### src/rtl/counter_74163.sv
// Synchronous presettable binary counter (74163-style) with clear, load, count and ripple carry.
// Define COUNTER_74163_UPDOWN_EN to add the U_nD up/down control (74169-style terminal count).
module counter_74163 #(
   parameter int unsigned WIDTH = 4
) (
   input  logic             C,
   input  logic             nR,
   input  logic             nLOAD,
   input  logic             ENP,
   input  logic             ENT,
`ifdef COUNTER_74163_UPDOWN_EN
   input  logic             U_nD,
`endif
   input  logic [WIDTH-1:0] D,
   output logic [WIDTH-1:0] Q,
   output logic             RCO
);

   localparam logic [WIDTH-1:0] One = WIDTH'(1);

   logic [WIDTH-1:0] q_q, q_d;
   logic [WIDTH-1:0] terminal;
   logic             count_up;

`ifdef COUNTER_74163_UPDOWN_EN
   assign count_up = U_nD;
`else
   assign count_up = 1'b1;
`endif

   // Clear has priority over everything and is handled in the register itself.
   always_comb begin
      q_d = q_q;
      if (!nLOAD) begin
         q_d = D;
      end else if (ENP && ENT) begin
         q_d = count_up ? (q_q + One) : (q_q - One);
      end
   end

   always_ff @(posedge C) begin
      if (!nR) begin
         q_q <= '0;
      end else begin
         q_q <= q_d;
      end
   end

   // Terminal value follows the count direction so cascaded stages borrow as well as carry.
   assign terminal = count_up ? '1 : '0;

   assign Q   = q_q;
   assign RCO = ENT && (q_q == terminal);

endmodule

### config.mk
export PLATFORM = ihp-sg13g2
export DESIGN_NAME = counter_74163
export DESIGN_NICKNAME = d
export VERILOG_FILES = /design/src/rtl/counter_74163.sv
export SDC_FILE = /design/constraint.sdc
export NUM_CORES = 1
export LEC_CHECK = 0
export ABC_CLOCK_PERIOD_IN_PS = 800
export BUFFER_PORTS_ARGS = -buffer_cell sg13g2_buf_2
export CAP_MARGIN = 10
export CORE_AREA = 20 20 83 86
export CTS_BUF_LIST = sg13g2_buf_8
export CTS_CLUSTER_SIZE = 6
export DETAILED_ROUTE_END_ITERATION = 7
export DIE_AREA = 0 0 103 106
export GPL_TIMING_DRIVEN = 1
export SKIP_CTS_REPAIR_TIMING = 1
export SLEW_MARGIN = 20
export SYNTH_ARGS = -nofsm -noshare
export SYNTH_HDL_FRONTEND = slang
export SYNTH_SLANG_ARGS = --single-unit
### constraint.sdc
create_clock -name C -period 0.8 [get_ports C]
set_input_delay 0.12 -clock C [delete_from_list [all_inputs] [get_ports C]]
set_output_delay 0.12 -clock C [all_outputs]
set_load 0.02 [all_outputs]
==> results.txt, run 1 <==
outcome -> completed
Starting Density -> 10.6%
Design Power -> 700 uW
# diodes -> 0
Area growth syn-to-layout -> 52.9%
fraction of final layout cells with drive strength greater than 1 -> 40.9%
initial antenna violation count -> 0
fin crit period -> 0.731 ns
#FFs+latches synth -> 4
Pleak -> 199 nW
max-fanout violation count -> 0
Worst Setup Start Kind -> register
maximum vdd ir drop -> 3.50 mV
PD cells -> 1140 mW/mm^2
Hold Worst Slack -> 0.180 ns
largest cells by area after synthesis -> dfrbpq_1, xor2_1, a21oi_1
Non-Filler Cell Area, Final -> 613 sq um
data arrival time of the critical path -> 0.61 ns
Total GRT Usage -> 1.34%
Placer Congestion -> 0.512
Die H -> 106 microns
Max-Cap Viols -> 0
WP data required -> 0.68 ns
first-pass GRT wire length -> 1.43 mm
drt pass-1 iters -> 2
Hold Vio Cnt, Final -> 0
vias in the first global route -> 245
fmax -> 1370 MHz
Iter 0 DRT Violations -> 1
CTS tree -> built
RSZ-0062 raised after global routing -> no
Post-route DRC -> 0
Setup CP Type -> register to primary output
largest net degree at the start of global routing -> 9
Mean Syn Cell Area -> 16.0 sq um
Tcrit/Tclk final -> 91.4%
final setup vio count -> 0
area leader, netlist -> dfrbpq_1
clk slew on worst S/H paths -> 0.02 ns
CTS Sinks -> 4
CORE AREA -> 0.00377 sq mm
Top Ports -> 14
routed vias -> 215
Ys Warns -> 1
Yosys top cell area share -> 48.9%
Gate Count Post-Synth -> 25
Synth Cell Area -> 401 sq um
fin util -> 16.3%
Die Span X -> 103 microns
final antenna-violating net count -> 0
CTS Buffer Depth -> 2
sequential area share after synthesis -> 48.9%
PortBufs -> 13
max_slew headroom -> 96.4%
final slew viol count -> 0
worst hold-check path type -> input pin to register
n_taps -> 0
Final #Nets -> 55
Detailed Route WL -> 912 microns
Layout fillers -> 286
insertion delay to the later sink of the worst-skew pair -> 0.12 ns
wire length per cell -> 20.7 microns
drt via density -> 4.89
Netlist cell types -> 12
Clock H-tree levels -> 1
Worst Max-Slew Pin Slew -> 0.0897 ns
clock root buffer -> buf_8
CTS Buf Count -> 3
max reg flops -> 4
Critical Path Fanout Max -> 5
num rows -> 16
placed cell area -> 541 sq um
clk_skew -> 0.0000256 ns
global route overflow -> 0
die area -> 0.0109 sq mm
endpoint type of the worst setup path -> primary output
Setup TNS Final -> 0 ns
-- synth_stat cells (all sizes together) --
cell type and number:
xor2 3, a21oi 4, o21ai 3, tiehi 1
nor2 2, nand2 2, xnor2 1, dfrbpq 4
nand2b 1, and2 2, nand3 2
-- worst max-delay path: stages, from the launching register on --
cell and delay (ns):
dfrbpq_2 0.20, nand3_1 0.10, nor2_1 0.08, buf_2 0.11
-- per-layer routing --
layer	wire length, microns	global-route usage (%)
Metal3	658	2.73
Metal4	0	0
Metal5	0	0
Metal2	253	2.57
-- kinds of logic after synthesis --
logic type	share of synthesized area (%)
simple gates	19.0
compound gates	15.8
xor+xnor	14.5
flops	48.9
other cells	1.81
-- cell usage in the layout (no fill, tap or decap), types with 2 or more instances in the layout --
| cell | count |
|---|---|
| a21oi_1 | 4 |
| buf_2 | 13 |
| nand3_1 | 2 |
| o21ai_1 | 3 |
| tiehi | 4 |
| dfrbpq_1 | 3 |
| buf_8 | 3 |
| nand2_1 | 2 |
| xor2_1 | 3 |
| nor2_1 | 2 |
-- stage by stage --
step | setup WS [ns] | cells
after floorplan | 0.0360 | 28
after global placement | 0.0623 | 41
after detailed placement | 0.0420 | 41
after CTS | 0.0310 | 44
after global routing | 0.0195 | 44
final | 0.0690 | 44
-- final cells by class --
type / count / area [sq um] / area share, %
Sequential cell: 4 / 198 / 32.2
Timing Repair Buffer: 13 / 118 / 19.2
Tie cell: 4 / 29.0 / 4.73
Multi-Input combinational cell: 20 / 198 / 32.2
Clock buffer: 3 / 70.8 / 11.5
-- report_power, final --
group	switching, mW	total (mW)	internal, mW
Combinational	0.0314	0.0617	0.0303
Clock	0.0667	0.341	0.274
Sequential	0.00918	0.298	0.289
-- path summary, 6_finish.rpt --
path,start,endpoint,slack [ns],cells past startpoint
worst max-delay path,Q[0]$_SDFFE_PN0P_,RCO,0.07,3
worst min-delay path,nR,Q[0]$_SDFFE_PN0P_,0.18,2
worst max register to register,Q[0]$_SDFFE_PN0P_,Q[3]$_SDFFE_PN0P_,0.07,4
worst min register to register,Q[2]$_SDFFE_PN0P_,Q[2]$_SDFFE_PN0P_,0.39,2
No activity file was read; power rests on OpenSTA's default activity.
==> inputs of run 2 (changes only) <==
--- a/config.mk
+++ b/config.mk
@@ -6,7 +6,7 @@
 export NUM_CORES = 1
 export LEC_CHECK = 0
 export ABC_CLOCK_PERIOD_IN_PS = 800
-export BUFFER_PORTS_ARGS = -buffer_cell sg13g2_buf_2
+export BUFFER_PORTS_ARGS = -buffer_cell sg13g2_buf_1
 export CAP_MARGIN = 10
 export CORE_AREA = 20 20 83 86
 export CTS_BUF_LIST = sg13g2_buf_8
@@ -15,7 +15,7 @@
 export DIE_AREA = 0 0 103 106
 export GPL_TIMING_DRIVEN = 1
 export SKIP_CTS_REPAIR_TIMING = 1
-export SLEW_MARGIN = 20
+export SLEW_MARGIN = 40
 export SYNTH_ARGS = -nofsm -noshare
 export SYNTH_HDL_FRONTEND = slang
 export SYNTH_SLANG_ARGS = --single-unit
==> run 2 against run 1 <==
Against the previous run:
- register-to-register slack barely moved
- non-clock buffer count rose by 1
- core utilization fell by 0.38 points
- total power fell by 0.13%
- final area fell by 2.4%
- via count rose by 4.2%
- final cell count rose by 2.3%
- routed wire length rose by 8.3%
- clock power rose by 1%
- largest power group unchanged
==> results.txt, run 2 (synthesized netlist as in run 1, its figures left out) <==
Hold Vio Cnt, Final -> 0 (unchanged)
Post-route DRC -> 0 (unchanged)
Final #Nets -> 56 (was 55)
routed vias -> 224 (was 215)
Detailed Route WL -> 988 microns (was 912 microns)
multi-input logic area -> 198 sq um (unchanged)
die area -> 0.0109 sq mm (unchanged)
fraction of final layout cells with drive strength greater than 1 -> 13.3% (was 40.9%)
Iter 0 DRT Violations -> 21 (was 1)
vias in the first global route -> 261 (was 245)
Critical Path Fanout Max -> 4 (was 5)
first-pass GRT wire length -> 1.64 mm (was 1.43 mm)
PD cells -> 1170 mW/mm^2 (was 1140 mW/mm^2)
maximum vdd ir drop -> 4.77 mV (was 3.50 mV)
Metal3 wire len -> 653 microns (was 658 microns)
clock root buffer -> buf_8 (unchanged)
data arrival time of the critical path -> 0.72 ns (was 0.61 ns)
insertion delay to the later sink of the worst-skew pair -> 0.12 ns (about the same)
CTS Sinks -> 4 (unchanged)
crit path buf inv count -> 0 (was 1)
Max stage delay cell, worst path -> dfrbpq_1 (was dfrbpq_2)
PortBufs -> 13 (unchanged)
endpoint type of the worst setup path -> register (was primary output)
hold endpoint -> Q[2]$_SDFFE_PN0P_ (was Q[0]$_SDFFE_PN0P_)
WP data required -> 0.79 ns (was 0.68 ns)
CORE AREA -> 0.00377 sq mm (unchanged)
Placer Congestion -> 0.511 (was 0.512)
max-fanout violation count -> 0 (unchanged)
wl on Metal2 -> 334 microns (was 253 microns)
wire length per cell -> 22.0 microns (was 20.7 microns)
Die Span X -> 103 microns (unchanged)
final setup vio count -> 0 (unchanged)
Worst Max-Slew Pin Slew -> 0.137 ns (was 0.0897 ns)
flop2flop setup slack -> 0.08 ns (was 0.07 ns)
Layout fillers -> 286 (unchanged)
final antenna-violating net count -> 0 (unchanged)
Critical R2R Launch -> Q[1]$_SDFFE_PN0P_ (was Q[0]$_SDFFE_PN0P_)
clk_skew -> 0.000276 ns (was 0.0000256 ns)
fmax -> 1380 MHz (was 1370 MHz)
Tcrit/Tclk final -> 90.5% (was 91.4%)
max_slew headroom -> 94.5% (was 96.4%)
worst-path cell chain -> nand3_1 -> nand2b_1 -> xor2_1 -> a21oi_1 (was nand3_1 -> nor2_1 -> buf_2)
Top Ports -> 14 (unchanged)
Max-Cap Viols -> 0 (unchanged)
num rows -> 16 (unchanged)
worst flop-to-flop path endpoint -> Q[3]$_SDFFE_PN0P_ (unchanged)
CTS tree -> built (unchanged)
reg2reg path depth -> 4 (unchanged)
Storage cell area -> 196 sq um (was 198 sq um)
placed cell area -> 524 sq um (was 541 sq um)
final slew viol count -> 0 (unchanged)
Non-Filler Cell Area, Final -> 599 sq um (was 613 sq um)
largest net degree at the start of global routing -> 9 (unchanged)
Die H -> 106 microns (unchanged)
outcome -> completed (unchanged)
DP Wirelength -> 821 microns
hold depth -> 3 (was 2)
commonest non-fill, non-tap cell in the layout -> buf_1 (was buf_2)
commonest non-fill, non-tap cells in the layout -> buf_1, dfrbpq_1, tiehi, a21oi_1 (was buf_2, tiehi, a21oi_1)
Pleak -> 199 nW (about the same)
Design Power -> 700 uW (about the same)
clk slew on worst S/H paths -> 0.02 ns (about the same)
crit-path leading delay family -> simple AND/OR/NAND/NOR gates (was flip-flops)
initial antenna violation count -> 0 (unchanged)
# diodes -> 0 (unchanged)
Clock H-tree levels -> 1 (unchanged)
Hold Startpoint -> nR (unchanged)
drt pass-1 iters -> 2 (unchanged)
Total GRT Usage -> 1.57% (was 1.34%)
fin crit period -> 0.724 ns (was 0.731 ns)
worst hold-check path type -> input pin to register (unchanged)
Setup CP Type -> register to register (was register to primary output)
CTS Buffer Depth -> 2 (unchanged)
Crit path depth -> 4 (was 3)
drt via density -> 4.98 (was 4.89)
Area growth syn-to-layout -> 49.3% (was 52.9%)
max reg flops -> 4 (unchanged)
CTS Buf Count -> 3 (unchanged)
Worst Setup Start Kind -> register (unchanged)
Critical Path Max Stage Delay -> 0.20 ns (about the same)
Starting Density -> 10.6% (unchanged)
wire length on Metal4 -> 0 microns (unchanged)
global route overflow -> 0 (unchanged)
n_taps -> 0 (unchanged)
[run 2: cell types whose count changed in the layout (fill, tap and decap cells not counted)]
cell      change
buf_1        +12
buf_2        -11
dfrbpq_1      +1
dfrbpq_2      -1
[run 2: how the worst max path moves through the flow]
| stage | from | slack, ns | end |
|---|---|---|---|
| finish | Q[1]$_SDFFE_PN0P_ | 0.08 | Q[3]$_SDFFE_PN0P_ |
| global route | Q[2]$_SDFFE_PN0P_ | -0.01 | Q[3]$_SDFFE_PN0P_ |
| CTS | Q[1]$_SDFFE_PN0P_ | 0.04 | RCO |
| detailed placement | ENT | 0.08 | Q[2]$_SDFFE_PN0P_ |
| global placement | Q[1]$_SDFFE_PN0P_ | 0.08 | Q[3]$_SDFFE_PN0P_ |
| floorplan | Q[0]$_SDFFE_PN0P_ | 0.04 | Q[3]$_SDFFE_PN0P_ |
[run 2: power by group]
part / internal [mW] / switching, mW / total, mW
clock: 0.274 / 0.0708 / 0.345
combinational: 0.0254 / 0.0347 / 0.0601
sequential: 0.287 / 0.00691 / 0.294
[run 2: final cells by class]
cell class                      instances  area share (%)
Multi-Input combinational cell         20            33.0
Tie cell                                4            4.85
Timing Repair Buffer                   14            17.6
Sequential cell                         4            32.7
Clock buffer                            3            11.8
[run 2: routing by layer]
layer   GRT usage (%)  share of wire [%]  vias to the layer above
Metal1              -                  -                      124
Metal2           3.49                 34                      100
Metal5              0                  0                        -
Metal3           2.86                 66                        0
Metal4              0                  0                        0
[run 2: per-stage QoR]
step	utilization [%]	std cells	setup slack [ns]	hold WS (ns)	setup TNS, ns
floorplan	-	28	0.0360	0.191	0
global placement	13.9	42	0.0783	0.309	0
detailed placement	13.9	42	0.0762	0.319	0
CTS	15.8	45	0.0443	0.195	0
global route	15.9	45	-0.0112	0.208	-0.0119
finish	15.9	45	0.0761	0.199	0
[run 2: tightest hold or removal path, stage by stage]
cell	delay [ns]
buf_1	0.08
o21ai_1	0.05
a21oi_1	0.03
==> inputs of run 3 (changes only) <==
--- a/config.mk
+++ b/config.mk
@@ -9,7 +9,7 @@
 export BUFFER_PORTS_ARGS = -buffer_cell sg13g2_buf_1
 export CAP_MARGIN = 10
 export CORE_AREA = 20 20 83 86
-export CTS_BUF_LIST = sg13g2_buf_8
+export CTS_BUF_LIST = sg13g2_buf_4
 export CTS_CLUSTER_SIZE = 6
 export DETAILED_ROUTE_END_ITERATION = 7
 export DIE_AREA = 0 0 103 106
==> run 3 against run 2 <==
Against the previous run:
- sequential share of layout area up 0.81 points
- count of clock-buffer cells in the layout unchanged
- global-route usage about the same
- die area unchanged
- critical path depth down 1
- final area down 0.61%
- critical endpoint is now RCO
- largest cell class is now flip-flops and latches
==> results.txt, run 3 (synthesized netlist as in run 1, its figures left out) <==
outcome -> completed (unchanged)
drt pass-1 iters -> 3 (was 2)
drt via density -> 4.67 (was 4.98)
num rows -> 16 (unchanged)
Post-route DRC -> 0 (unchanged)
Clock H-tree levels -> 1 (unchanged)
final setup vio count -> 0 (unchanged)
worst-path cell chain -> nand3_1 -> nor2_1 -> buf_2 (was nand3_1 -> nand2b_1 -> xor2_1 -> a21oi_1)
final slew viol count -> 0 (unchanged)
CTS tree -> built (unchanged)
first-pass GRT wire length -> 1.58 mm (was 1.64 mm)
fin crit period -> 0.745 ns (was 0.724 ns)
commonest non-fill, non-tap cell in the layout -> buf_1 (unchanged)
# diodes -> 0 (unchanged)
Final #Nets -> 59 (was 56)
endpoint type of the worst setup path -> primary output (was register)
die area -> 0.0109 sq mm (unchanged)
global route overflow -> 0 (unchanged)
Hold Startpoint -> nR (unchanged)
routed vias -> 224 (unchanged)
Die Span X -> 103 microns (unchanged)
Worst Setup Start Kind -> register (unchanged)
max-fanout violation count -> 0 (unchanged)
max_slew headroom -> 94.7% (was 94.5%)
vias in the first global route -> 262 (was 261)
Critical Path Fanout Max -> 3 (was 4)
Iter 0 DRT Violations -> 9 (was 21)
Die H -> 106 microns (unchanged)
max reg flops -> 4 (unchanged)
CORE AREA -> 0.00377 sq mm (unchanged)
PD cells -> 920 mW/mm^2 (was 1170 mW/mm^2)
worst flop-to-flop path endpoint -> Q[2]$_SDFFE_PN0P_ (was Q[3]$_SDFFE_PN0P_)
final antenna-violating net count -> 0 (unchanged)
Tcrit/Tclk final -> 93.1% (was 90.5%)
Critical R2R Launch -> Q[0]$_SDFFE_PN0P_ (was Q[1]$_SDFFE_PN0P_)
CTS Buf Count -> 3 (unchanged)
Area growth syn-to-layout -> 48.4% (was 49.3%)
placed cells -> 42 (unchanged)
fmax -> 1340 MHz (was 1380 MHz)
Metal3 GRT Util -> 2.90% (was 2.86%)
clock root buffer -> buf_4 (was buf_8)
flop2flop setup slack -> 0.09 ns (was 0.08 ns)
clk_skew -> 0.000336 ns (was 0.000276 ns)
hold depth -> 3 (unchanged)
reg2reg path depth -> 4 (unchanged)
clk slew on worst S/H paths -> 0.03 ns (was 0.02 ns)
CTS Sinks -> 4 (unchanged)
Max stage delay cell, worst path -> dfrbpq_2 (was dfrbpq_1)
data arrival time of the critical path -> 0.63 ns (was 0.72 ns)
initial antenna violation count -> 0 (unchanged)
DP Wirelength -> 821 microns (unchanged)
fin cells -> 48 (was 45)
RSZ-0062 raised after global routing -> yes
worst hold-check path type -> input pin to register (unchanged)
Placer Congestion -> 0.511 (unchanged)
fraction of final layout cells with drive strength greater than 1 -> 14.6% (was 13.3%)
PortBufs -> 13 (unchanged)
largest net degree at the start of global routing -> 9 (unchanged)
Total GRT Usage -> 1.52% (was 1.57%)
Metal2 GRT Util -> 3.22% (was 3.49%)
commonest non-fill, non-tap cells in the layout -> buf_1, tiehi, a21oi_1 (was buf_1, dfrbpq_1, tiehi, a21oi_1)
maximum vdd ir drop -> 2.95 mV (was 4.77 mV)
Pleak -> 200 nW (was 199 nW)
Detailed Route WL -> 973 microns (was 988 microns)
Hold Vio Cnt, Final -> 0 (unchanged)
CTS Buffer Depth -> 2 (unchanged)
Top Ports -> 14 (unchanged)
n_taps -> 0 (unchanged)
Worst Max-Slew Pin Slew -> 0.132 ns (was 0.137 ns)
Max-Cap Viols -> 0 (unchanged)
WP data required -> 0.68 ns (was 0.79 ns)
wire length per cell -> 20.3 microns (was 22.0 microns)
hold endpoint -> Q[2]$_SDFFE_PN0P_ (unchanged)
Starting Density -> 10.6% (unchanged)
fin util -> 15.8% (was 15.9%)
insertion delay to the later sink of the worst-skew pair -> 0.15 ns (was 0.12 ns)
Most Crowded Layer GR -> Metal2 (unchanged)
Critical Path Max Stage Delay -> 0.19 ns (was 0.20 ns)
Metal4 Use GR -> 0% (unchanged)
Setup CP Type -> register to primary output (was register to register)
==> run 3: changes by cell type in the layout (fill, tap and decap cells not counted), sizes merged <==
cell and delta:
buf +3
==> run 3: layer usage <==
metal | vias up | share of wire [%] | routed length, microns
Metal4 | 0 | 0 | 0
Metal3 | 0 | 67 | 654
Metal1 | 129 | - | -
Metal5 | - | 0 | 0
Metal2 | 95 | 33 | 318
==> run 3: worst max path at each step <==
stage | startpoint | endpoint
2_1_floorplan | Q[0]$_SDFFE_PN0P_ | Q[3]$_SDFFE_PN0P_
3_3_place_gp | Q[1]$_SDFFE_PN0P_ | Q[3]$_SDFFE_PN0P_
3_5_place_dp | ENT | Q[2]$_SDFFE_PN0P_
4_1_cts | Q[1]$_SDFFE_PN0P_ | RCO
5_1_grt | Q[0]$_SDFFE_PN0P_ | RCO
6_report | Q[2]$_SDFFE_PN0P_ | RCO
==> run 3: power by group <==
part	internal [mW]	switching, mW	total (mW)
registers	0.289	0.00594	0.295
clock network	0.136	0.0519	0.188
logic	0.0277	0.0365	0.0641
total	0.453	0.0943	0.547
==> run 3: per-stage QoR <==
stage / setup TNS [ns] / hold slack [ns] / instance area [sq um] / setup slack (ns) / total power, mW
6_report: 0 / 0.160 / 595 / 0.0549 / 0.547
5_1_grt: -0.00590 / 0.166 / 595 / -0.00590 / 0.581
4_1_cts: 0 / 0.157 / 568 / 0.00379 / 0.547
3_5_place_dp: 0 / 0.319 / 524 / 0.0762 / 0.356
3_3_place_gp: 0 / 0.309 / 524 / 0.0783 / 0.355
2_1_floorplan: 0 / 0.191 / 423 / 0.0360 / 0.327
==> run 3: area by class of cell <==
cell class | instances | area (sq um)
flip-flops and latches | 4 | 200
clock buffers | 3 | 43.5
multi-input cells | 20 | 198
tie cells | 4 | 29.0
repair buffers | 17 | 125
fillers | 282 | 3180
==> run 3: critical path, delay by kind of cell (launching register included) <==
kind                   cells  cell delay [ns]
buffers and inverters      1             0.11
AND/OR/NAND/NOR            2             0.18
flip-flops                 1             0.19
